This run uses the ASAP7 PDK with modified .lib files. The gates' delay, capacitance and power values were changed, so the results differ from those of the original ASAP7. The other PDK files (.lef, .gds, wire RC) are unchanged.

`src/rtl/lc4_pipe_pkg.sv`:
```
// Shared constants and entry layout for the LC4 elastic pipeline stage.
// Widths here are the defaults; instantiators may override them.
package lc4_pipe_pkg;

    localparam logic [15:0] LC4_NOP_INSN = 16'h0000;

    localparam int LC4_ROB_IDX_W = 2;
    localparam int LC4_PRD_W     = 4;
    localparam int LC4_PAYLOAD_W = 96;

    typedef struct packed {
        logic                     live;
        logic [15:0]              insn;
        logic [15:0]              pc;
        logic [LC4_ROB_IDX_W-1:0] rob_index;
        logic [LC4_PRD_W-1:0]     prd;
        logic [LC4_PAYLOAD_W-1:0] payload;
    } lc4_entry_t;

    // Number of pointer bits for a power-of-two ring of the given depth.
    function automatic int lc4_ptr_w(input int depth);
        return (depth > 1) ? $clog2(depth) : 1;
    endfunction

endpackage

```
`src/rtl/lc4_elastic_pipe_stage_if.sv`:
```
// Producer/consumer handshake bundle around the elastic stage.
// master = environment side, slave = the stage itself.
interface lc4_elastic_pipe_stage_if #(
    parameter int PAYLOAD_W = 96,
    parameter int ROB_IDX_W = 2,
    parameter int PRD_W     = 4
);
    logic                 in_valid;
    logic                 in_ready;
    logic [15:0]          in_insn;
    logic [15:0]          in_pc;
    logic [ROB_IDX_W-1:0] in_rob_index;
    logic [PRD_W-1:0]     in_prd;
    logic [PAYLOAD_W-1:0] in_payload;

    logic                 out_valid;
    logic                 out_ready;
    logic [15:0]          out_insn;
    logic [15:0]          out_pc;
    logic [ROB_IDX_W-1:0] out_rob_index;
    logic [PRD_W-1:0]     out_prd;
    logic [PAYLOAD_W-1:0] out_payload;

    modport master (
        output in_valid, in_insn, in_pc, in_rob_index, in_prd, in_payload,
        output out_ready,
        input  in_ready,
        input  out_valid, out_insn, out_pc, out_rob_index, out_prd,
        input  out_payload
    );

    modport slave (
        input  in_valid, in_insn, in_pc, in_rob_index, in_prd, in_payload,
        input  out_ready,
        output in_ready,
        output out_valid, out_insn, out_pc, out_rob_index, out_prd,
        output out_payload
    );

endinterface

```
`src/rtl/lc4_pipe_slot.sv`:
```
// One ring-buffer entry: live bit, ROB index and opaque field bundle.
// Clear beats load, load beats kill (a loaded slot was empty before).
module lc4_pipe_slot #(
    parameter int ROB_IDX_W = 2,
    parameter int DATA_W    = 8
) (
    input  logic                    clk,
    input  logic                    rst,
    input  logic                    i_en,
    input  logic                    i_clear,
    input  logic                    i_load,
    input  logic [2**ROB_IDX_W-1:0] i_kill_mask,
    input  logic [ROB_IDX_W-1:0]    i_rob,
    input  logic [DATA_W-1:0]       i_data,
    output logic                    o_live,
    output logic [ROB_IDX_W-1:0]    o_rob,
    output logic [DATA_W-1:0]       o_data
);

    logic                 r_live;
    logic [ROB_IDX_W-1:0] r_rob;
    logic [DATA_W-1:0]    r_data;
    logic                 w_killed;

    assign w_killed = i_kill_mask[r_rob];

    always_ff @(posedge clk or negedge rst) begin
        if (!rst) begin
            r_live <= 1'b0;
            r_rob  <= '0;
            r_data <= '0;
        end else if (i_en) begin
            if (i_clear) begin
                r_live <= 1'b0;
            end else if (i_load) begin
                r_live <= 1'b1;
                r_rob  <= i_rob;
                r_data <= i_data;
            end else if (w_killed) begin
                r_live <= 1'b0;
            end
        end
    end

    assign o_live = r_live;
    assign o_rob  = r_rob;
    assign o_data = r_data;

endmodule

```
`src/rtl/lc4_elastic_pipe_stage.sv`:
```
// Elastic N-entry pipeline stage with valid/ready handshake,
// full flush and ROB-indexed squash; killed slots drain as bubbles.
module lc4_elastic_pipe_stage
    import lc4_pipe_pkg::*;
#(
    parameter int DEPTH     = 2,
    parameter int PAYLOAD_W = LC4_PAYLOAD_W,
    parameter int ROB_IDX_W = LC4_ROB_IDX_W,
    parameter int PRD_W     = LC4_PRD_W
) (
    input  logic                       clk,
    input  logic                       rst,
    input  logic                       gwe,
    input  logic                       flush,
    input  logic [2**ROB_IDX_W-1:0]    kill_mask,
    lc4_elastic_pipe_stage_if.slave    io,
    output logic [$clog2(DEPTH):0]     count
);

    localparam int PW = lc4_ptr_w(DEPTH);
    localparam int CW = $clog2(DEPTH) + 1;
    localparam logic [CW-1:0] FULL = CW'(DEPTH);

    typedef struct packed {
        logic [15:0]          insn;
        logic [15:0]          pc;
        logic [PRD_W-1:0]     prd;
        logic [PAYLOAD_W-1:0] payload;
    } data_t;

    localparam int DW = $bits(data_t);

    logic [PW-1:0] r_head;
    logic [PW-1:0] r_tail;
    logic [CW-1:0] r_count;

    logic                 w_live [DEPTH];
    logic [ROB_IDX_W-1:0] w_rob  [DEPTH];
    data_t                w_data [DEPTH];
    data_t                w_in_data;

    logic w_in_ready;
    logic w_push;
    logic w_hd_occ;
    logic w_hd_live;
    logic w_hd_killed;
    logic w_out_valid;
    logic w_pop;
    logic w_drain;
    logic w_adv;

    assign w_in_data = '{
        insn:    io.in_insn,
        pc:      io.in_pc,
        prd:     io.in_prd,
        payload: io.in_payload
    };

    // in_ready depends on registered occupancy only, never on out_ready.
    assign w_in_ready = (r_count < FULL);
    assign w_push     = io.in_valid & w_in_ready & ~flush
                      & ~kill_mask[io.in_rob_index];

    assign w_hd_occ    = (r_count != '0);
    assign w_hd_live   = w_live[r_head];
    assign w_hd_killed = kill_mask[w_rob[r_head]];
    assign w_out_valid = w_hd_occ & w_hd_live;

    // A head squashed this cycle is not popped; it drains next cycle.
    assign w_pop   = w_out_valid & io.out_ready & ~w_hd_killed;
    assign w_drain = w_hd_occ & ~w_hd_live;
    assign w_adv   = w_pop | w_drain;

    for (genvar g = 0; g < DEPTH; g++) begin : g_slot
        logic w_load;
        logic [DW-1:0] w_q;

        assign w_load    = w_push & (r_tail == PW'(g));
        assign w_data[g] = data_t'(w_q);

        lc4_pipe_slot #(
            .ROB_IDX_W (ROB_IDX_W),
            .DATA_W    (DW)
        ) u_slot (
            .clk         (clk),
            .rst         (rst),
            .i_en        (gwe),
            .i_clear     (flush),
            .i_load      (w_load),
            .i_kill_mask (kill_mask),
            .i_rob       (io.in_rob_index),
            .i_data      (w_in_data),
            .o_live      (w_live[g]),
            .o_rob       (w_rob[g]),
            .o_data      (w_q)
        );
    end

    always_ff @(posedge clk or negedge rst) begin
        if (!rst) begin
            r_head  <= '0;
            r_tail  <= '0;
            r_count <= '0;
        end else if (gwe) begin
            if (flush) begin
                r_head  <= '0;
                r_tail  <= '0;
                r_count <= '0;
            end else begin
                if (w_adv)
                    r_head <= r_head + PW'(1);
                if (w_push)
                    r_tail <= r_tail + PW'(1);
                unique case ({w_push, w_adv})
                    2'b10:   r_count <= r_count + CW'(1);
                    2'b01:   r_count <= r_count - CW'(1);
                    default: r_count <= r_count;
                endcase
            end
        end
    end

    // Invalid head presents a NOP with every field zeroed.
    always_comb begin
        io.out_insn      = LC4_NOP_INSN;
        io.out_pc        = '0;
        io.out_rob_index = '0;
        io.out_prd       = '0;
        io.out_payload   = '0;
        if (w_out_valid) begin
            io.out_insn      = w_data[r_head].insn;
            io.out_pc        = w_data[r_head].pc;
            io.out_rob_index = w_rob[r_head];
            io.out_prd       = w_data[r_head].prd;
            io.out_payload   = w_data[r_head].payload;
        end
    end

    assign io.out_valid = w_out_valid;
    assign io.in_ready  = w_in_ready;
    assign count        = r_count;

endmodule
```
`src/flat_wrapper.sv`:
```
// flat-port wrapper written by rule: the top's interface ports become plain ports
module lc4_elastic_pipe_stage_flat import lc4_pipe_pkg::*;
#(
    parameter int DEPTH     = 2,
    parameter int PAYLOAD_W = LC4_PAYLOAD_W,
    parameter int ROB_IDX_W = LC4_ROB_IDX_W,
    parameter int PRD_W     = LC4_PRD_W
)
  (clk, rst, gwe, flush, kill_mask, count, io_in_valid, io_in_insn, io_in_pc, io_in_rob_index, io_in_prd, io_in_payload, io_out_ready, io_in_ready, io_out_valid, io_out_insn, io_out_pc, io_out_rob_index, io_out_prd, io_out_payload);
  lc4_elastic_pipe_stage_if #(.PAYLOAD_W(PAYLOAD_W), .ROB_IDX_W(ROB_IDX_W), .PRD_W(PRD_W)) io_i ();
  input  logic clk;
  input  logic rst;
  input  logic gwe;
  input  logic flush;
  input  logic [2**ROB_IDX_W-1:0] kill_mask;
  output logic [$clog2(DEPTH):0] count;
  input wire logic [$bits(io_i.in_valid)-1:0] io_in_valid;
  input wire logic [$bits(io_i.in_insn)-1:0] io_in_insn;
  input wire logic [$bits(io_i.in_pc)-1:0] io_in_pc;
  input wire logic [$bits(io_i.in_rob_index)-1:0] io_in_rob_index;
  input wire logic [$bits(io_i.in_prd)-1:0] io_in_prd;
  input wire logic [$bits(io_i.in_payload)-1:0] io_in_payload;
  input wire logic [$bits(io_i.out_ready)-1:0] io_out_ready;
  output wire logic [$bits(io_i.in_ready)-1:0] io_in_ready;
  output wire logic [$bits(io_i.out_valid)-1:0] io_out_valid;
  output wire logic [$bits(io_i.out_insn)-1:0] io_out_insn;
  output wire logic [$bits(io_i.out_pc)-1:0] io_out_pc;
  output wire logic [$bits(io_i.out_rob_index)-1:0] io_out_rob_index;
  output wire logic [$bits(io_i.out_prd)-1:0] io_out_prd;
  output wire logic [$bits(io_i.out_payload)-1:0] io_out_payload;
  assign io_i.in_valid = io_in_valid;
  assign io_i.in_insn = io_in_insn;
  assign io_i.in_pc = io_in_pc;
  assign io_i.in_rob_index = io_in_rob_index;
  assign io_i.in_prd = io_in_prd;
  assign io_i.in_payload = io_in_payload;
  assign io_i.out_ready = io_out_ready;
  assign io_in_ready = io_i.in_ready;
  assign io_out_valid = io_i.out_valid;
  assign io_out_insn = io_i.out_insn;
  assign io_out_pc = io_i.out_pc;
  assign io_out_rob_index = io_i.out_rob_index;
  assign io_out_prd = io_i.out_prd;
  assign io_out_payload = io_i.out_payload;
  lc4_elastic_pipe_stage #(.DEPTH(DEPTH), .PAYLOAD_W(PAYLOAD_W), .ROB_IDX_W(ROB_IDX_W), .PRD_W(PRD_W)) u_core (.clk(clk), .rst(rst), .gwe(gwe), .flush(flush), .kill_mask(kill_mask), .io(io_i), .count(count));
endmodule
```
`config.mk`:
```
export PLATFORM = asap7
export DESIGN_NAME = lc4_elastic_pipe_stage_flat
export DESIGN_NICKNAME = d
export VERILOG_FILES = /design/src/rtl/lc4_pipe_pkg.sv /design/src/rtl/lc4_elastic_pipe_stage_if.sv /design/src/rtl/lc4_pipe_slot.sv /design/src/rtl/lc4_elastic_pipe_stage.sv /design/src/flat_wrapper.sv
export SDC_FILE = /design/constraint.sdc
export NUM_CORES = 1
export LEC_CHECK = 0
export BUFFER_PORTS_ARGS = -buffer_cell BUFx4_ASAP7_75t_R
export CORE_MARGIN = 1.2
export CORE_UTILIZATION = 55
export CORNER = TC
export DETAILED_ROUTE_END_ITERATION = 8
export GPL_ROUTABILITY_DRIVEN = 0
export PLACE_DENSITY = 0.8
export SLEW_MARGIN = 30
export SYNTH_ARGS = -nofsm -noshare
export SYNTH_HDL_FRONTEND = slang
export SYNTH_SLANG_ARGS = --single-unit
export TC_NLDM_LIB_FILES = /design/modified/asap7sc7p5t_AO_RVT_TT_nldm_211120.lib /design/modified/asap7sc7p5t_INVBUF_RVT_TT_nldm_220122.lib /design/modified/asap7sc7p5t_OA_RVT_TT_nldm_211120.lib /design/modified/asap7sc7p5t_SIMPLE_RVT_TT_nldm_211120.lib /design/modified/asap7sc7p5t_SEQ_RVT_TT_nldm_220123.lib
export TNS_END_PERCENT = 20
```
`constraint.sdc`:
```
# times in ps, capacitances in fF
create_clock -name clk -period 637 [get_ports clk]
set_input_delay 191.1 -clock clk [delete_from_list [all_inputs] [get_ports clk]]
set_output_delay 191.1 -clock clk [all_outputs]
set_load 0.5 [all_outputs]
```
`asap7_excerpts/config.mk`:
```
# From asap7/config.mk (excerpt)
# A value set with ?= is a default, which the design's own settings replace.
export DONT_USE_CELLS          = *x1p*_ASAP7* *xp*_ASAP7*
export DONT_USE_CELLS          += SDF* ICG*
export IO_PLACER_H             ?= M4
export IO_PLACER_V             ?= M5
export PLACE_DENSITY ?= 0.60
export MIN_ROUTING_LAYER       ?= M2
export MIN_CLK_ROUTING_LAYER   ?= M4
export MAX_ROUTING_LAYER       ?= M7
```
`asap7_excerpts/tech.lef`:
```
# From asap7/lef/asap7_tech_1x_201209.lef (excerpt)
LAYER M1
  TYPE ROUTING ;
  DIRECTION VERTICAL ;
  PITCH 0.036 ;
  WIDTH 0.018 ;
END M1
LAYER M2
  TYPE ROUTING ;
  DIRECTION HORIZONTAL ;
  WIDTH 0.018 ;
  PITCH 0.045 0.036 ;
END M2
LAYER M3
  TYPE ROUTING ;
  DIRECTION VERTICAL ;
  PITCH 0.036 ;
  WIDTH 0.018 ;
END M3
LAYER M4
  TYPE ROUTING ;
  DIRECTION HORIZONTAL ;
  PITCH 0.048 ;
  WIDTH 0.024 ;
END M4
LAYER M5
  TYPE ROUTING ;
  DIRECTION VERTICAL ;
  PITCH 0.048 ;
  WIDTH 0.024 ;
END M5
LAYER M6
  TYPE ROUTING ;
  DIRECTION HORIZONTAL ;
  PITCH 0.064 ;
  WIDTH 0.032 ;
END M6
LAYER M7
  TYPE ROUTING ;
  DIRECTION VERTICAL ;
  PITCH 0.064 ;
  WIDTH 0.032 ;
  TYPE ROUTING ;
  DIRECTION VERTICAL ;
END M7
# From asap7/lef/asap7sc7p5t_28_R_1x_220121a.lef (excerpt)
SITE asap7sc7p5t
  CLASS CORE ;
  SIZE 0.054 BY 0.270 ;
END asap7sc7p5t
```
`asap7_excerpts/setRC.tcl`:
```
# From asap7/setRC.tcl (excerpt)
# kohm/um and fF/um, for estimates until the routed wires are extracted.
set_layer_rc -layer M2 -resistance 4.62311E-02 -capacitance 1.84542E-01
set_layer_rc -layer M3 -resistance 3.63251E-02 -capacitance 1.53955E-01
set_layer_rc -layer M4 -resistance 2.03083E-02 -capacitance 1.89434E-01
set_layer_rc -layer M5 -resistance 1.93005E-02 -capacitance 1.71593E-01
set_layer_rc -layer M6 -resistance 1.18619E-02 -capacitance 1.76146E-01
set_layer_rc -layer M7 -resistance 1.25311E-02 -capacitance 1.47030E-01
set_wire_rc -signal -resistance 3.23151E-02 -capacitance 1.73323E-01
set_wire_rc -clock -resistance 5.13971E-02 -capacitance 1.44549E-01
```
`asap7_excerpts/modified/cells.lib`:
```
/* modified .lib (not the original values) */
/* Excerpt of the modified library that the flow read. It holds, for a selection of cell families,
   the type with the most total area after synthesis (run 1). It also covers part of the worst setup
   path after layout (run 1). Some of that path's arcs have their delay table, with only the index
   points near the path's slews and loads. Of an arc's conditions, only those that set its delay on
   the path are kept. Further tables are examples, with their first few index points only. All files
   have the units and conditions of the first. Everything else is left out. */
/* /design/modified/asap7sc7p5t_AO_RVT_TT_nldm_211120.lib (modified) */
library (asap7sc7p5t_AO_RVT_TT_nldm_211120) {
  delay_model : table_lookup;
  capacitive_load_unit (1,ff);
  leakage_power_unit : "1pW";
  time_unit : "1ps";
  voltage_unit : "1V";
  input_threshold_pct_fall : 50;
  input_threshold_pct_rise : 50;
  nom_voltage : 0.7;
  output_threshold_pct_fall : 50;
  output_threshold_pct_rise : 50;
  slew_lower_threshold_pct_fall : 10;
  slew_lower_threshold_pct_rise : 10;
  slew_upper_threshold_pct_fall : 90;
  slew_upper_threshold_pct_rise : 90;
  lu_table_template (delay_template_7x7_x1) {
    variable_1 : input_net_transition;
    variable_2 : total_output_net_capacitance;
  }
  power_lut_template (power_template_7x7_x1) {
    variable_1 : input_transition_time;
    variable_2 : total_output_net_capacitance;
  }
  cell (AO21x1_ASAP7_75t_R) {
    area : 0.08748;
    leakage_power () {
      value : 175.933;
    }
    pin (Y) {
      direction : output;
      function : "(A1 * A2) + (B)";
      max_capacitance : 46.08;
      timing () {
        related_pin : "A1";
        timing_sense : positive_unate;
        timing_type : combinational;
        cell_rise (delay_template_7x7_x1) {
          index_1 ("5, 10");
          index_2 ("0.72, 1.44, 2.88");
          values ( \
            "17.1651, 20.5341, 26.6561", \
            "18.3056, 21.6731, 27.7894" \
          );
        }
      }
      internal_power () {
        related_pin : "B";
        when : "(!A1 * !A2)";
        rise_power (power_template_7x7_x1) {
          index_1 ("5, 10");
          index_2 ("0.72, 1.44, 2.88");
          values ( \
            "0.0980398, 0.101972, 0.105192", \
            "0.0940046, 0.0977149, 0.101053" \
          );
        }
      }
    }
    pin (A1) {
      direction : input;
      capacitance : 0.66723;
    }
    pin (A2) {
      direction : input;
      capacitance : 0.684024;
    }
    pin (B) {
      direction : input;
      capacitance : 0.684884;
    }
  }
}
/* /design/modified/asap7sc7p5t_INVBUF_RVT_TT_nldm_220122.lib (modified) */
library (asap7sc7p5t_INVBUF_RVT_TT_nldm_211120) {
  lu_table_template (delay_template_7x7_x1) {
    variable_1 : input_net_transition;
    variable_2 : total_output_net_capacitance;
  }
  cell (BUFx2_ASAP7_75t_R) {
    area : 0.0729;
    leakage_power () {
      value : 215.553;
    }
    pin (Y) {
      direction : output;
      function : "A";
      max_capacitance : 92.16;
    }
    pin (A) {
      direction : input;
      capacitance : 0.662506;
    }
  }
  cell (BUFx6f_ASAP7_75t_R) {
    area : 0.1458;
    pin (Y) {
      direction : output;
      function : "A";
      max_capacitance : 184.32;
      timing () {
        related_pin : "A";
        timing_sense : positive_unate;
        timing_type : combinational;
        cell_fall (delay_template_7x7_x1) {
          index_1 ("40, 80");
          index_2 ("2.88, 5.76, 11.52, 23.04");
          values ( \
            "32.183, 34.9307, 39.5312, 47.5086", \
            "41.9826, 44.9737, 49.7661, 57.9502" \
          );
        }
      }
    }
    pin (A) {
      direction : input;
      capacitance : 1.49156;
    }
  }
  cell (INVx1_ASAP7_75t_R) {
    area : 0.04374;
    leakage_power () {
      value : 61.3906;
    }
    pin (Y) {
      direction : output;
      function : "!A";
      max_capacitance : 46.08;
      timing () {
        related_pin : "A";
        timing_sense : negative_unate;
        timing_type : combinational;
        cell_rise (delay_template_7x7_x1) {
          index_1 ("5, 10, 20");
          index_2 ("0.72, 1.44, 2.88");
          values ( \
            "5.11129, 7.28253, 11.5259", \
            "6.43753, 8.59577, 12.8115", \
            "8.57897, 11.2988, 15.6618" \
          );
        }
      }
    }
    pin (A) {
      direction : input;
      capacitance : 0.892696;
    }
  }
}
/* /design/modified/asap7sc7p5t_OA_RVT_TT_nldm_211120.lib (modified) */
library (asap7sc7p5t_OA_RVT_TT_nldm_211120) {
  lu_table_template (delay_template_7x7_x1) {
    variable_1 : input_net_transition;
    variable_2 : total_output_net_capacitance;
  }
  power_lut_template (power_template_7x7_x1) {
    variable_1 : input_transition_time;
    variable_2 : total_output_net_capacitance;
  }
  cell (OA211x2_ASAP7_75t_R) {
    area : 0.11664;
    leakage_power () {
      value : 226.578;
    }
    pin (Y) {
      direction : output;
      function : "(A1 * B * C) + (A2 * B * C)";
      max_capacitance : 92.16;
      timing () {
        related_pin : "C";
        timing_sense : positive_unate;
        timing_type : combinational;
        when : "(A1 * !A2 * B)";
        cell_rise (delay_template_7x7_x1) {
          index_1 ("10, 20");
          index_2 ("1.44, 2.88, 5.76");
          values ( \
            "23.4876, 26.935, 32.6771", \
            "25.0315, 28.4714, 34.2119" \
          );
        }
      }
      internal_power () {
        related_pin : "C";
        when : "(!A1 * A2 * B)";
        rise_power (power_template_7x7_x1) {
          index_1 ("5, 10");
          index_2 ("1.44, 2.88");
          values ( \
            "0.160557, 0.165831", \
            "0.158875, 0.164268" \
          );
        }
      }
    }
    pin (A1) {
      direction : input;
      capacitance : 0.541782;
    }
    pin (A2) {
      direction : input;
      capacitance : 0.573768;
    }
    pin (B) {
      direction : input;
      capacitance : 0.437131;
    }
    pin (C) {
      direction : input;
      capacitance : 0.448944;
    }
  }
}
/* /design/modified/asap7sc7p5t_SIMPLE_RVT_TT_nldm_211120.lib (modified) */
library (asap7sc7p5t_SIMPLE_RVT_TT_nldm_211120) {
  lu_table_template (delay_template_7x7_x1) {
    variable_1 : input_net_transition;
    variable_2 : total_output_net_capacitance;
  }
  cell (AND2x2_ASAP7_75t_R) {
    area : 0.08748;
    leakage_power () {
      value : 296.576;
    }
    pin (Y) {
      direction : output;
      function : "(A * B)";
      max_capacitance : 92.16;
      timing () {
        related_pin : "A";
        timing_sense : positive_unate;
        timing_type : combinational;
        cell_rise (delay_template_7x7_x1) {
          index_1 ("5, 10");
          index_2 ("1.44, 2.88");
          values ( \
            "22.1724, 26.261", \
            "23.5545, 27.6308" \
          );
        }
      }
    }
    pin (A) {
      direction : input;
      capacitance : 0.550992;
    }
    pin (B) {
      direction : input;
      capacitance : 0.600007;
    }
  }
  cell (NAND2x1_ASAP7_75t_R) {
    area : 0.08748;
    leakage_power () {
      value : 105.833;
    }
    pin (Y) {
      direction : output;
      function : "(!A) + (!B)";
      max_capacitance : 46.08;
      timing () {
        related_pin : "A";
        timing_sense : negative_unate;
        timing_type : combinational;
        cell_rise (delay_template_7x7_x1) {
          index_1 ("40, 80, 160");
          index_2 ("0.72, 1.44");
          values ( \
            "13.8655, 16.4582", \
            "18.9743, 22.6509", \
            "26.2816, 31.2993" \
          );
        }
      }
    }
    pin (A) {
      direction : input;
      capacitance : 1.28724;
    }
    pin (B) {
      direction : input;
      capacitance : 1.28743;
    }
  }
  cell (NOR2x1_ASAP7_75t_R) {
    area : 0.08748;
    leakage_power () {
      value : 96.8341;
    }
    pin (Y) {
      direction : output;
      function : "(!A * !B)";
      max_capacitance : 46.08;
      timing () {
        related_pin : "A";
        timing_sense : negative_unate;
        timing_type : combinational;
        cell_rise (delay_template_7x7_x1) {
          index_1 ("5, 10");
          index_2 ("0.72, 1.44");
          values ( \
            "7.69181, 10.017", \
            "8.93795, 11.2815" \
          );
        }
      }
    }
    pin (A) {
      direction : input;
      capacitance : 1.24169;
    }
    pin (B) {
      direction : input;
      capacitance : 1.2613;
    }
  }
  cell (OR2x2_ASAP7_75t_R) {
    area : 0.08748;
    leakage_power () {
      value : 225.279;
    }
    pin (Y) {
      direction : output;
      function : "(A) + (B)";
      max_capacitance : 92.16;
      timing () {
        related_pin : "A";
        timing_sense : positive_unate;
        timing_type : combinational;
        cell_rise (delay_template_7x7_x1) {
          index_1 ("5, 10");
          index_2 ("1.44, 2.88");
          values ( \
            "12.1486, 14.3638", \
            "13.3069, 15.5326" \
          );
        }
      }
    }
    pin (A) {
      direction : input;
      capacitance : 0.613128;
    }
    pin (B) {
      direction : input;
      capacitance : 0.630124;
    }
  }
  cell (TIEHIx1_ASAP7_75t_R) {
    area : 0.04374;
    leakage_power () {
      value : 1.64845;
    }
    pin (H) {
      direction : output;
      function : "1";
    }
  }
  cell (XNOR2x2_ASAP7_75t_R) {
    area : 0.16038;
    leakage_power () {
      value : 276.748;
    }
    pin (Y) {
      direction : output;
      function : "(A * B) + (!A * !B)";
      max_capacitance : 92.16;
      timing () {
        related_pin : "A";
        timing_sense : positive_unate;
        timing_type : combinational;
        when : "B";
        cell_rise (delay_template_7x7_x1) {
          index_1 ("5, 10");
          index_2 ("1.44, 2.88, 5.76");
          values ( \
            "14.5237, 16.9748, 21.184", \
            "15.2894, 17.7402, 21.9503" \
          );
        }
      }
    }
    pin (A) {
      direction : input;
      capacitance : 1.34226;
    }
    pin (B) {
      direction : input;
      capacitance : 1.29768;
    }
  }
}
/* /design/modified/asap7sc7p5t_SEQ_RVT_TT_nldm_220123.lib (modified) */
library (asap7sc7p5t_SEQ_RVT_TT_nldm_220123) {
  lu_table_template (delay_template_7x7) {
    variable_1 : input_net_transition;
    variable_2 : total_output_net_capacitance;
  }
  power_lut_template (passive_power_template_7x1) {
    variable_1 : input_transition_time;
  }
  cell (DFFASRHQNx1_ASAP7_75t_R) {
    area : 0.37908;
    leakage_power () {
      value : 349.152;
    }
    pin (QN) {
      direction : output;
      function : "IQN";
      max_capacitance : 46.08;
      timing () {
        related_pin : "CLK";
        timing_sense : non_unate;
        timing_type : rising_edge;
        cell_fall (delay_template_7x7) {
          index_1 ("20, 40, 80");
          index_2 ("2.88, 5.76");
          values ( \
            "54.9527, 65.1607", \
            "59.2602, 69.4711", \
            "65.508, 75.7218" \
          );
        }
      }
    }
    pin (CLK) {
      direction : input;
      capacitance : 0.592511;
      internal_power () {
        when : "(!D * !RESETN * !SETN * !QN)";
        rise_power (passive_power_template_7x1) {
          index_1 ("5, 10");
          values ( \
            "0.210941, 0.208645" \
          );
        }
      }
    }
    pin (D) {
      direction : input;
      capacitance : 0.718949;
    }
    pin (RESETN) {
      direction : input;
      capacitance : 0.946931;
    }
    pin (SETN) {
      direction : input;
      capacitance : 1.3817;
    }
    ff (IQN,IQNN) {
      clear : "!SETN";
      clocked_on : "CLK";
      next_state : "!D";
      preset : "!RESETN";
    }
  }
}
```
(results with the modified .lib)
# Word-level counts from Yosys, hierarchy flattened
# Index checks and enable logic that the tools add are counted.
# word_totals
register_bits,274
in_bits,144
out_inout_bits,138
# op_classes
add_sub_neg,4
n_lt_le_gt_ge,6
n_eq_ne,2
muxes,34
n_bitwise,16
reduce_logical,13
# ops
operator,count
$mux W132,3
$mux W96,1
$mux W16,2
$mux W1,17
$lt A2 B3 Y1 const B,4
$mux W2,5
$reduce_and A2 Y1,5
$and A1 B1 Y1,9
$reduce_bool A3 Y1,3
$bmux W1 S2,4
$reduce_and A3 Y1,2
$reduce_bool A2 Y1,3
$not A1 Y1,5
$mux W4,1
$pmux W2 S2,1
$add A1 B1 Y1 const B,2
$add A2 B1 Y2 const B,1
$eq A2 B1 Y1 const B,1
$eq A2 B2 Y1 const B,1
$ge A2 B2 Y1 const B,1
$lt A2 B2 Y1 const B,1
$not A1 Y2,1
$sub A2 B1 Y2 const B,1
$or A1 B1 Y1,1

# Depth between registers and ports, before layout
# Gate-level depths: netlist (run 1).
# logic_depth
depth_word,12
mapped_depth,10

# Hierarchy
# A second synthesis (run 1) with hierarchy kept.
# unflattened
cells_unflattened,1678
hier_area_um2,215.536
# by_module_without_submodules
mod,instances,cells_per_inst,area_per_inst_um2,seq_area_each_um2
lc4_pipe_slot,2,580,84.885,51.176
lc4_elastic_pipe_stage,1,518,45.767,1.516

# Least setup slack after synthesis (run 1)
# Ideal clock, no wire load.
# synth_timing
path_kind,reg-to-output
start,register u_core.r_head
end,output io_out_payload[37]
arrival_ps,283.1
t_required_ps,445.9
setup_slack_ps,162.8
stages_incl_launch_ff,8
path_buffers,3
cell_sequence,DFFASRHQNx1 > BUFx2 > AND2x2 > AO21x1 > AOI21x1 > BUFx2 > BUFx2 > OA211x2
# synth_via
elab_chain_len,6
word_cells_on_any_way,9
cone_classes,7 x mux; 2 x bitwise
# synth_lines
element,line,source
"start, declared",lc4_elastic_pipe_stage.sv:33,logic [PW-1:0] r_head;
"start signal, assigned",lc4_elastic_pipe_stage.sv:111,r_head <= r_head + PW'(1);
$not A1 Y2 (not written as such) *,"lc4_elastic_pipe_stage.sv:65, lc4_elastic_pipe_stage.sv:135",
$mux W1 (not written as such) (3 in a row),lc4_elastic_pipe_stage.sv:65,assign w_hd_live = w_live[r_head];
$and A1 B1 Y1,lc4_elastic_pipe_stage.sv:67,assign w_out_valid = w_hd_occ & w_hd_live;
$mux W96 *,lc4_elastic_pipe_stage.sv:130,if (w_out_valid) begin
"end, declared",flat_wrapper.sv:30,output wire logic [$bits(io_i.out_payload)-1:0] io_out_payload;
# Every way passes the cells marked *; elsewhere a longest branch is shown, timed or not. The select of a mux whose other input is x is not followed.

# Worst setup path in the final report (run 1)
# layout_timing
start,register u_core.r_head
end,output io_out_insn[4]
# layout_via
elab_chain_len,6
word_cells_on_any_way,9
cone_classes,7 x mux; 2 x bitwise
# layout_lines
element,line,source
$not A1 Y2 (not written as such) *,"lc4_elastic_pipe_stage.sv:65, lc4_elastic_pipe_stage.sv:131",
$mux W1 (not written as such) (3 in a row),lc4_elastic_pipe_stage.sv:65,
$and A1 B1 Y1,lc4_elastic_pipe_stage.sv:67,
$mux W16 *,lc4_elastic_pipe_stage.sv:130,
"end, declared",flat_wrapper.sv:26,output wire logic [$bits(io_i.out_insn)-1:0] io_out_insn;
# Marks and branches as above.

# Cells and area after synthesis (run 1), for the excerpt's cell types
# synth_cells_by_type
cell_type,count,total_area_um2
DFFASRHQNx1,274,103.868
AO21x1,277,24.232
OA211x2,142,16.563
NAND2x1,137,11.985
AND2x2,136,11.897
NOR2x1,135,11.810
INVx1,146,6.386
BUFx2,61,4.447
OR2x2,6,0.525
BUFx6f,2,0.292
XNOR2x2,1,0.160
TIEHIx1,1,0.044
types not in the excerpt (14),63,7.407
total,1381,199.615

# Worst setup path after layout (run 1), arc by arc
# Loads are pin plus wire capacitance. Wire resistance can move a delay away from a plain table lookup.
# layout_launch
path_kind,reg-to-output
launch_clk_at_ps,129.7
# layout_arcs
cell_type,pins,edges,wire_delay_in_ps,in_slew_ps,output_load_fF,arc_delay_ps,out_arrival_ps
DFFASRHQNx1,CLK -> QN,rise -> fall,0.0,22.2,4.77,61.9,191.6
BUFx6f,A -> Y,fall -> fall,0.3,40.4,7.97,35.7,227.6
BUFx24,A -> Y,fall -> fall,2.9,20.9,46.66,38.9,269.3
BUFx24,A -> Y,fall -> fall,16.1,61.0,43.08,53.3,338.7
NAND2x1,A -> Y,fall -> rise,28.0,93.5,0.65,19.8,386.5
OA211x2,C -> Y,rise -> rise,0.1,19.4,1.16,24.2,410.8
BUFx4,A -> Y,rise -> rise,0.2,12.3,0.65,27.4,438.3
# layout_capture
arrival_ps,438.4
t_required_ps,445.9
setup_slack_ps,7.5

(results with the modified .lib)
==> results.md, run 1 <==
- Post-CTS Setup Inserts: 0
- Clock Latency Late Sink: 131 ps
- Placed cell count: about 2.0k
- Total grt overflow: 0
- Htree depth: 1
- Setup violators final: 0
- Setup TNS Final: 0 ps
- Post-synth top area cell: DFFASRHQNx1
- Drt first-iter violations: 308
- Slowest cell on crit path: DFFASRHQNx1
- Final nets: roughly 2k
- CP max stage delay: around 62 ps
- CP bufs+invs: 4
- Clock Skew: 10.8 ps
- Buffers added on ports: 281
- Yosys top cell area share: 52.0%
- Syn-to-layout area delta: 23.8%
- CORE AREA: 359 µm²
- Syn Std Cell Area: approximately 200 µm²
- Vias in the first global route: 13.1k
- Yosys warns: 1
- Status: finished, final reports clean
- CTS Hold Bufs: 0
- Most frequent cells in the layout: BUFx4, AO21x1, DFFASRHQNx1, TIEHIx1, INVx1
- Avg WL per Cell: 2.13 µm
- Mean post-synth cell area: 0.145 µm²
- CTS Buffer Depth: 3
- Final ANT Viol Nets: 0
- Post-Syn Instances: between 1k and 1.5k
- DRC viols: 0
- Crit path launch type: flop
- Hold Crit Class: flop to flop
- Multi-input gate area: 79.4 µm²
- Routed WL: 4.36 mm
- Detailed Place HPWL: about 3 mm
- CP Capture Type: primary output
- CP cell instances: BUFx6f -> BUFx24 -> BUFx24 -> NAND2x1 -> OA211x2 -> BUFx4
- Via count: 14.3k
- Rel. slew slack: 28.4%
- CTS root buf: BUFx4
- Via/cell ratio: 6.98
- Crit path kind: flop to primary output
- R2R Setup Slk: 238 ps
- First-pass GRT wire length: between 6 and 7 mm
- Main synth FF type: DFFASRHQNx1
- Maximum number of pins on one net before global-route repair: 163
- Worst-Margin Slew: 229 ps
- Crit path max fanout: between 40 and 50
- DRT M2 WL: 1.52 mm
- Io pins: 282
- Layout cell share with drive strength beyond 1: between 30% and 40%
- Share of synthesized flip-flops with an asynchronous set or reset: 100%
- Worst endpoint required time: 446 ps
- Max VDD drop: 2510 µV
- M4 wire length: between 600 and 700 µm
- Signal arrival time at the worst endpoint: 438 ps
- Top post-synthesis cells by area: DFFASRHQNx1, AO21x1, OA211x2, NAND2x1, AND2x2
- Most used cell, CP: BUFx24
- Overall Global Routing Usage: 11.2%
- Final Core Density: 68.8%
- Top Family by Delay on Critical Path: buffers and inverters
- Sequential area share after synthesis: 52.0%
- Final period utilization: 98.8%
- Fill count: 1,890
- Cell variety after synth: 26
- Initial Utilization: roughly 56%
- FP Rows: 70
- Ant. Diodes: 0
- Chip Height: 21.5 µm
- Die area: 460 µm²
- Finished Layout Cells: approximately 2.0k
- CTS buffer count: 30
- Die width: 21.5 µm
- Drt pass-1 iters: 4
- FMAX: 1590 MHz
- PwrDens: around 7900 nW/µm²
- Leakage: 297 nW
- Reg area: 104 µm²
- Unrepaired setup endpoints after global routing: false
- Clk sink count: between 200 and 300
- Max-slew violation count: 0
- Hold Fails Final Rpt: 0
- Clock transition at path regs: 22 ps
- Leading cell type in the layout, fill and taps excluded: BUFx4
- Wire length on M3: 2.04 mm
- Tmin final: 629 ps
- Yosys reg bits: 274
- CTS tree: built
- Number of max-cap violations: 0
==> state kept, by name, indices dropped and copies added (netlist names) <==
name	flops
u_core.r_tail	1
u_core.count	2
u_core.g_slot.u_slot.o_data	264
u_core.g_slot.u_slot.o_live	2
u_core.r_head	1
u_core.g_slot.u_slot.o_rob	4
==> area by class of cell <==
| class | count | share of cell area, % |
|---|---|---|
| inverter | 147 | 2.61 |
| clock inverter | 3 | 0.0767 |
| tap | 140 | 1.65 |
| sequential | 274 | 42.0 |
| tie | 274 | 4.85 |
| clock buffer | 50 | 2.81 |
| timing repair buffer | 306 | 13.9 |
| multi-input combinational | 854 | 32.1 |
==> worst min-delay path, cell delays in order, from the launching register on <==
cell,delay [ps]
DFFASRHQNx1,45
AO21x1,18
NAND2x1,5
==> synth_stat cells, drive strengths merged, types with 2 or more instances <==
cell type	number
AND2	136
NAND2	137
DFFASRHQN	274
INV	147
OR3	3
AOI21	4
OA211	142
AND3	3
NOR2	135
OR2	6
OA21	3
AO21	277
BUF	105
AND4	2
OAI21	2
==> metrics by stage <==
step	hold slack [ps]	setup slack [ps]	power (W)	cell area [µm²]
final	56.0	7.50	0.00196	247
after global routing	57.3	1.10	0.00203	247
after CTS	55.9	1.16	0.00195	245
after detailed placement	56.3	109	0.00149	238
after global placement	56.3	114	0.00148	238
after floorplan	53.5	163	0.00134	212
==> logic make-up after synthesis <==
group	count (synthesis)	share of synthesized area, %
compound gates	430	21.1
simple gates	423	18.6
flops	274	52.0
buf+inv	252	8.17
xor+xnor	1	0.0803
other cells	1	0.0219
==> power breakdown <==
group	internal, W	switching, W	leakage [nW]
combinational	0.000393	0.000347	228
clock	0.000243	0.000209	14.3
sequential	0.000593	0.000177	54.1
total	0.00123	0.000733	297
==> final timing paths <==
kind / start / cells after the start / endpoint
min in group asynchronous: rst / 1 / u_core.g_slot[0].u_slot.o_data[40]
worst max register to register: u_core.count[1] / 7 / u_core.g_slot[0].u_slot.o_data[79]
max in group asynchronous: rst / 2 / u_core.g_slot[0].u_slot.o_data[52]
worst min register to register: u_core.g_slot[1].u_slot.o_live / 2 / u_core.g_slot[1].u_slot.o_live
worst max-delay path: u_core.r_head / 6 / io_out_insn[4]
worst min-delay path: u_core.g_slot[1].u_slot.o_live / 2 / u_core.g_slot[1].u_slot.o_live
==> layer usage <==
layer,GRT usage [%],vias up,share of wire (%)
M2,27.1,7830,35
M4,3.92,182,14
M5,2.88,0,4.0
M1,-,5234,-
M3,21.4,1044,47
M6,0,0,0
M7,0,-,0
==> what timing repair did <==
action                                  CTS  global route
resized for setup                         7             8
cloned                                    0             1
endpoints found under the setup margin   58           127
hold endpoints to repair                  0             0
pin swaps                                 0             0
Power figures use the tool's default switching activity.
==> run 2, diff against run 1 <==
--- a/config.mk
+++ b/config.mk
@@ -7,11 +7,10 @@
 export LEC_CHECK = 0
 export BUFFER_PORTS_ARGS = -buffer_cell BUFx4_ASAP7_75t_R
 export CORE_MARGIN = 1.2
-export CORE_UTILIZATION = 55
+export CORE_UTILIZATION = 25
 export CORNER = TC
 export DETAILED_ROUTE_END_ITERATION = 8
 export GPL_ROUTABILITY_DRIVEN = 0
-export PLACE_DENSITY = 0.8
 export SLEW_MARGIN = 30
 export SYNTH_ARGS = -nofsm -noshare
 export SYNTH_HDL_FRONTEND = slang
(results with the modified .lib)
==> run 2 against run 1 <==
Critical path depth is the same. Wire length up 16%. Register-to-register slack gained 24 ps. Via count is essentially flat. Design area increased by 1.6%. Sequential power is essentially flat. Non-clock buffer count grew 20. Clock skew up 1.0 ps. Sequential share of layout area fell by 0.68 points. Hold slack got worse by 0.85 ps. Core utilization down 37 points. Critical endpoint unchanged. Highest routed layer unchanged.
==> results.md, run 2 (synthesized netlist as in run 1, its figures left out) <==
- Clock transition at path regs: 23 ps
- Final nets: around 2.0k
- CTS buffer count: 17
- Max VDD drop: between 2000 and 2500 µV
- Final period utilization: 97.5%
- Via/cell ratio: 6.60
- CP max stage delay: roughly 65 ps
- Max reg flops: 264
- Hold Fails Final Rpt: 0
- GR Util M2: 15.0%
- Leading cell type in the layout, fill and taps excluded: BUFx4
- Chip Height: 30.7 µm
- Ant. Diodes: 0
- Drt pass-1 iters: 4
- CTS root buf: BUFx8
- Die width: 30.7 µm
- Slowest cell on crit path: DFFASRHQNx1
- Reg area: 104 µm²
- Syn-to-layout area delta: 25.9%
- Vias in the first global route: 13.4k
- CP bufs+invs: 5
- Detailed Place HPWL: 3.42 mm
- Unrepaired setup endpoints after global routing: true
- CP Capture Type: primary output
- Setup TNS Final: 0 ps
- Final ANT Viol Nets: 0
- Initial Utilization: 25.2%
- Setup violators final: 0
- Total grt overflow: 0
- CTS tree: built
- Htree depth: 1
- CORE AREA: ~790 µm²
- FMAX: 1610 MHz
- Buffers added on ports: 281
- Fill count: 3,580
- Avg WL per Cell: 2.35 µm
- Number of max-cap violations: 0
- Clock Latency Late Sink: 112 ps
- CP cell instances: BUFx6f -> BUFx24 -> BUFx24 -> BUFx12f -> OA211x2 -> BUFx4
- Clk sink count: about 270
- FP Rows: approximately 100
- Io pins: 282
- Most used cell, CP: BUFx24
- Worst endpoint required time: between 400 and 500 ps
- Signal arrival time at the worst endpoint: 430 ps
- M3 Usage GRT: 11.9%
- Grt M4 use: 2.22%
- Crit path launch type: flop
- Rel. slew slack: 32.7%
- Multi-input gate area: 79.4 µm²
- First-pass GRT wire length: 7.53 mm
- Crit path max fanout: 39
- Clock Skew: 11.8 ps
- Crit path kind: flop to primary output
- Hold Crit Class: flop to flop
- Overall Global Routing Usage: between 6 and 7%
- Routed WL: 5.07 mm
- GR peak layer: M2
- Max-slew violation count: 0
- Maximum number of pins on one net before global-route repair: 94
- Top Family by Delay on Critical Path: buffers and inverters
- Tmin final: 621 ps
- WHS: 55.1 ps
- Layout cell share with drive strength beyond 1: between 30% and 40%
- CTS Buffer Depth: 3
- Most frequent cells in the layout: BUFx4, AO21x1, DFFASRHQNx1, TIEHIx1, INVx1
- DRC viols: 0
- Status: finished, final reports clean
- Worst-Margin Slew: 215 ps
- Leakage: 301 nW
- PwrDens: 7860 nW/µm²
- M4 wire length: 560 µm
- Via count: 14.3k
- Die area: approximately 940 µm²
- DRT M2 WL: 2.00 mm
- Wire length on M3: approximately 2.3 mm
- Drt first-iter violations: between 300 and 400
run 2: cell types whose count changed in the layout (fill, tap and decap cells not counted), moves of 6 or more:
| cell | previous run | this run |
|---|---|---|
| BUFx16f | 1 | 19 |
| BUFx2 | 11 | 5 |
| BUFx3 | 5 | 18 |
| BUFx4f | 8 | 2 |
| BUFx8 | 28 | 3 |
run 2: power by group:
part / switching (W) / total (W) / internal (W)
sequential: 0.000178 / 0.000771 / 0.000593
combinational: 0.000356 / 0.000767 / 0.000410
clock: 0.000217 / 0.000436 / 0.000219
total: 0.000751 / 0.00197 / 0.00122
run 2: worst paths after layout:
check | from | endpoint | slack [ps] | cells past startpoint
worst max-delay path | u_core.r_head | io_out_insn[4] | 16 | 6
worst max register to register | u_core.count[1] | u_core.g_slot[0].u_slot.o_data[106] | 262 | 7
worst min register to register | u_core.g_slot[1].u_slot.o_live | u_core.g_slot[1].u_slot.o_live | 55 | 2
min in group asynchronous | rst | u_core.g_slot[1].u_slot.o_data[123] | 91 | 1
max in group asynchronous | rst | u_core.g_slot[1].u_slot.o_data[21] | 381 | 2
worst min-delay path | u_core.g_slot[1].u_slot.o_live | u_core.g_slot[1].u_slot.o_live | 55 | 2
run 2: what timing repair did:
action                                  CTS  global route
resized for setup                         3            20
endpoints found under the setup margin   26            84
setup buffers                             0             6
pin swaps                                 0             2
hold buffers                              0             0
gates cloned                              0             5
run 2: tightest hold or removal path: cells and delay by family, from the launching register on:
kind	cells	cell delay, ps
AO/OA/AOI/OAI	1	18
AND/OR/NAND/NOR	1	5
flip-flops	1	44
run 2: final cells by class:
class,instances,area share [%]
Clock buffer,22,2.14
Clock inverter,5,0.145
Inverter,147,2.57
Multi-Input combinational cell,854,31.6
Sequential cell,274,41.3
Tap cell,261,3.03
Tie cell,274,4.77
Timing Repair Buffer,326,14.4
run 2: stage by stage:
stage / std cells / setup WS [ps] / instance area, µm² / utilization, % / power (W)
floorplan: 1654 / 163 / 212 / - / 0.00134
global placement: 2121 / 116 / 242 / 30.5 / 0.00149
detailed placement: 2121 / 108 / 242 / 30.5 / 0.00151
CTS: 2148 / 1.45 / 247 / 31.3 / 0.00195
global route: 2163 / -1.83 / 251 / 31.7 / 0.00205
finish: 2163 / 15.9 / 251 / 31.7 / 0.00197
run 2: per-layer routing:
layer | share of wire (%) | vias up
M7 | 0 | -
M6 | 0 | 0
M5 | 4.2 | 0
M4 | 11 | 173
M3 | 45 | 870
M2 | 39 | 7999
M1 | - | 5235
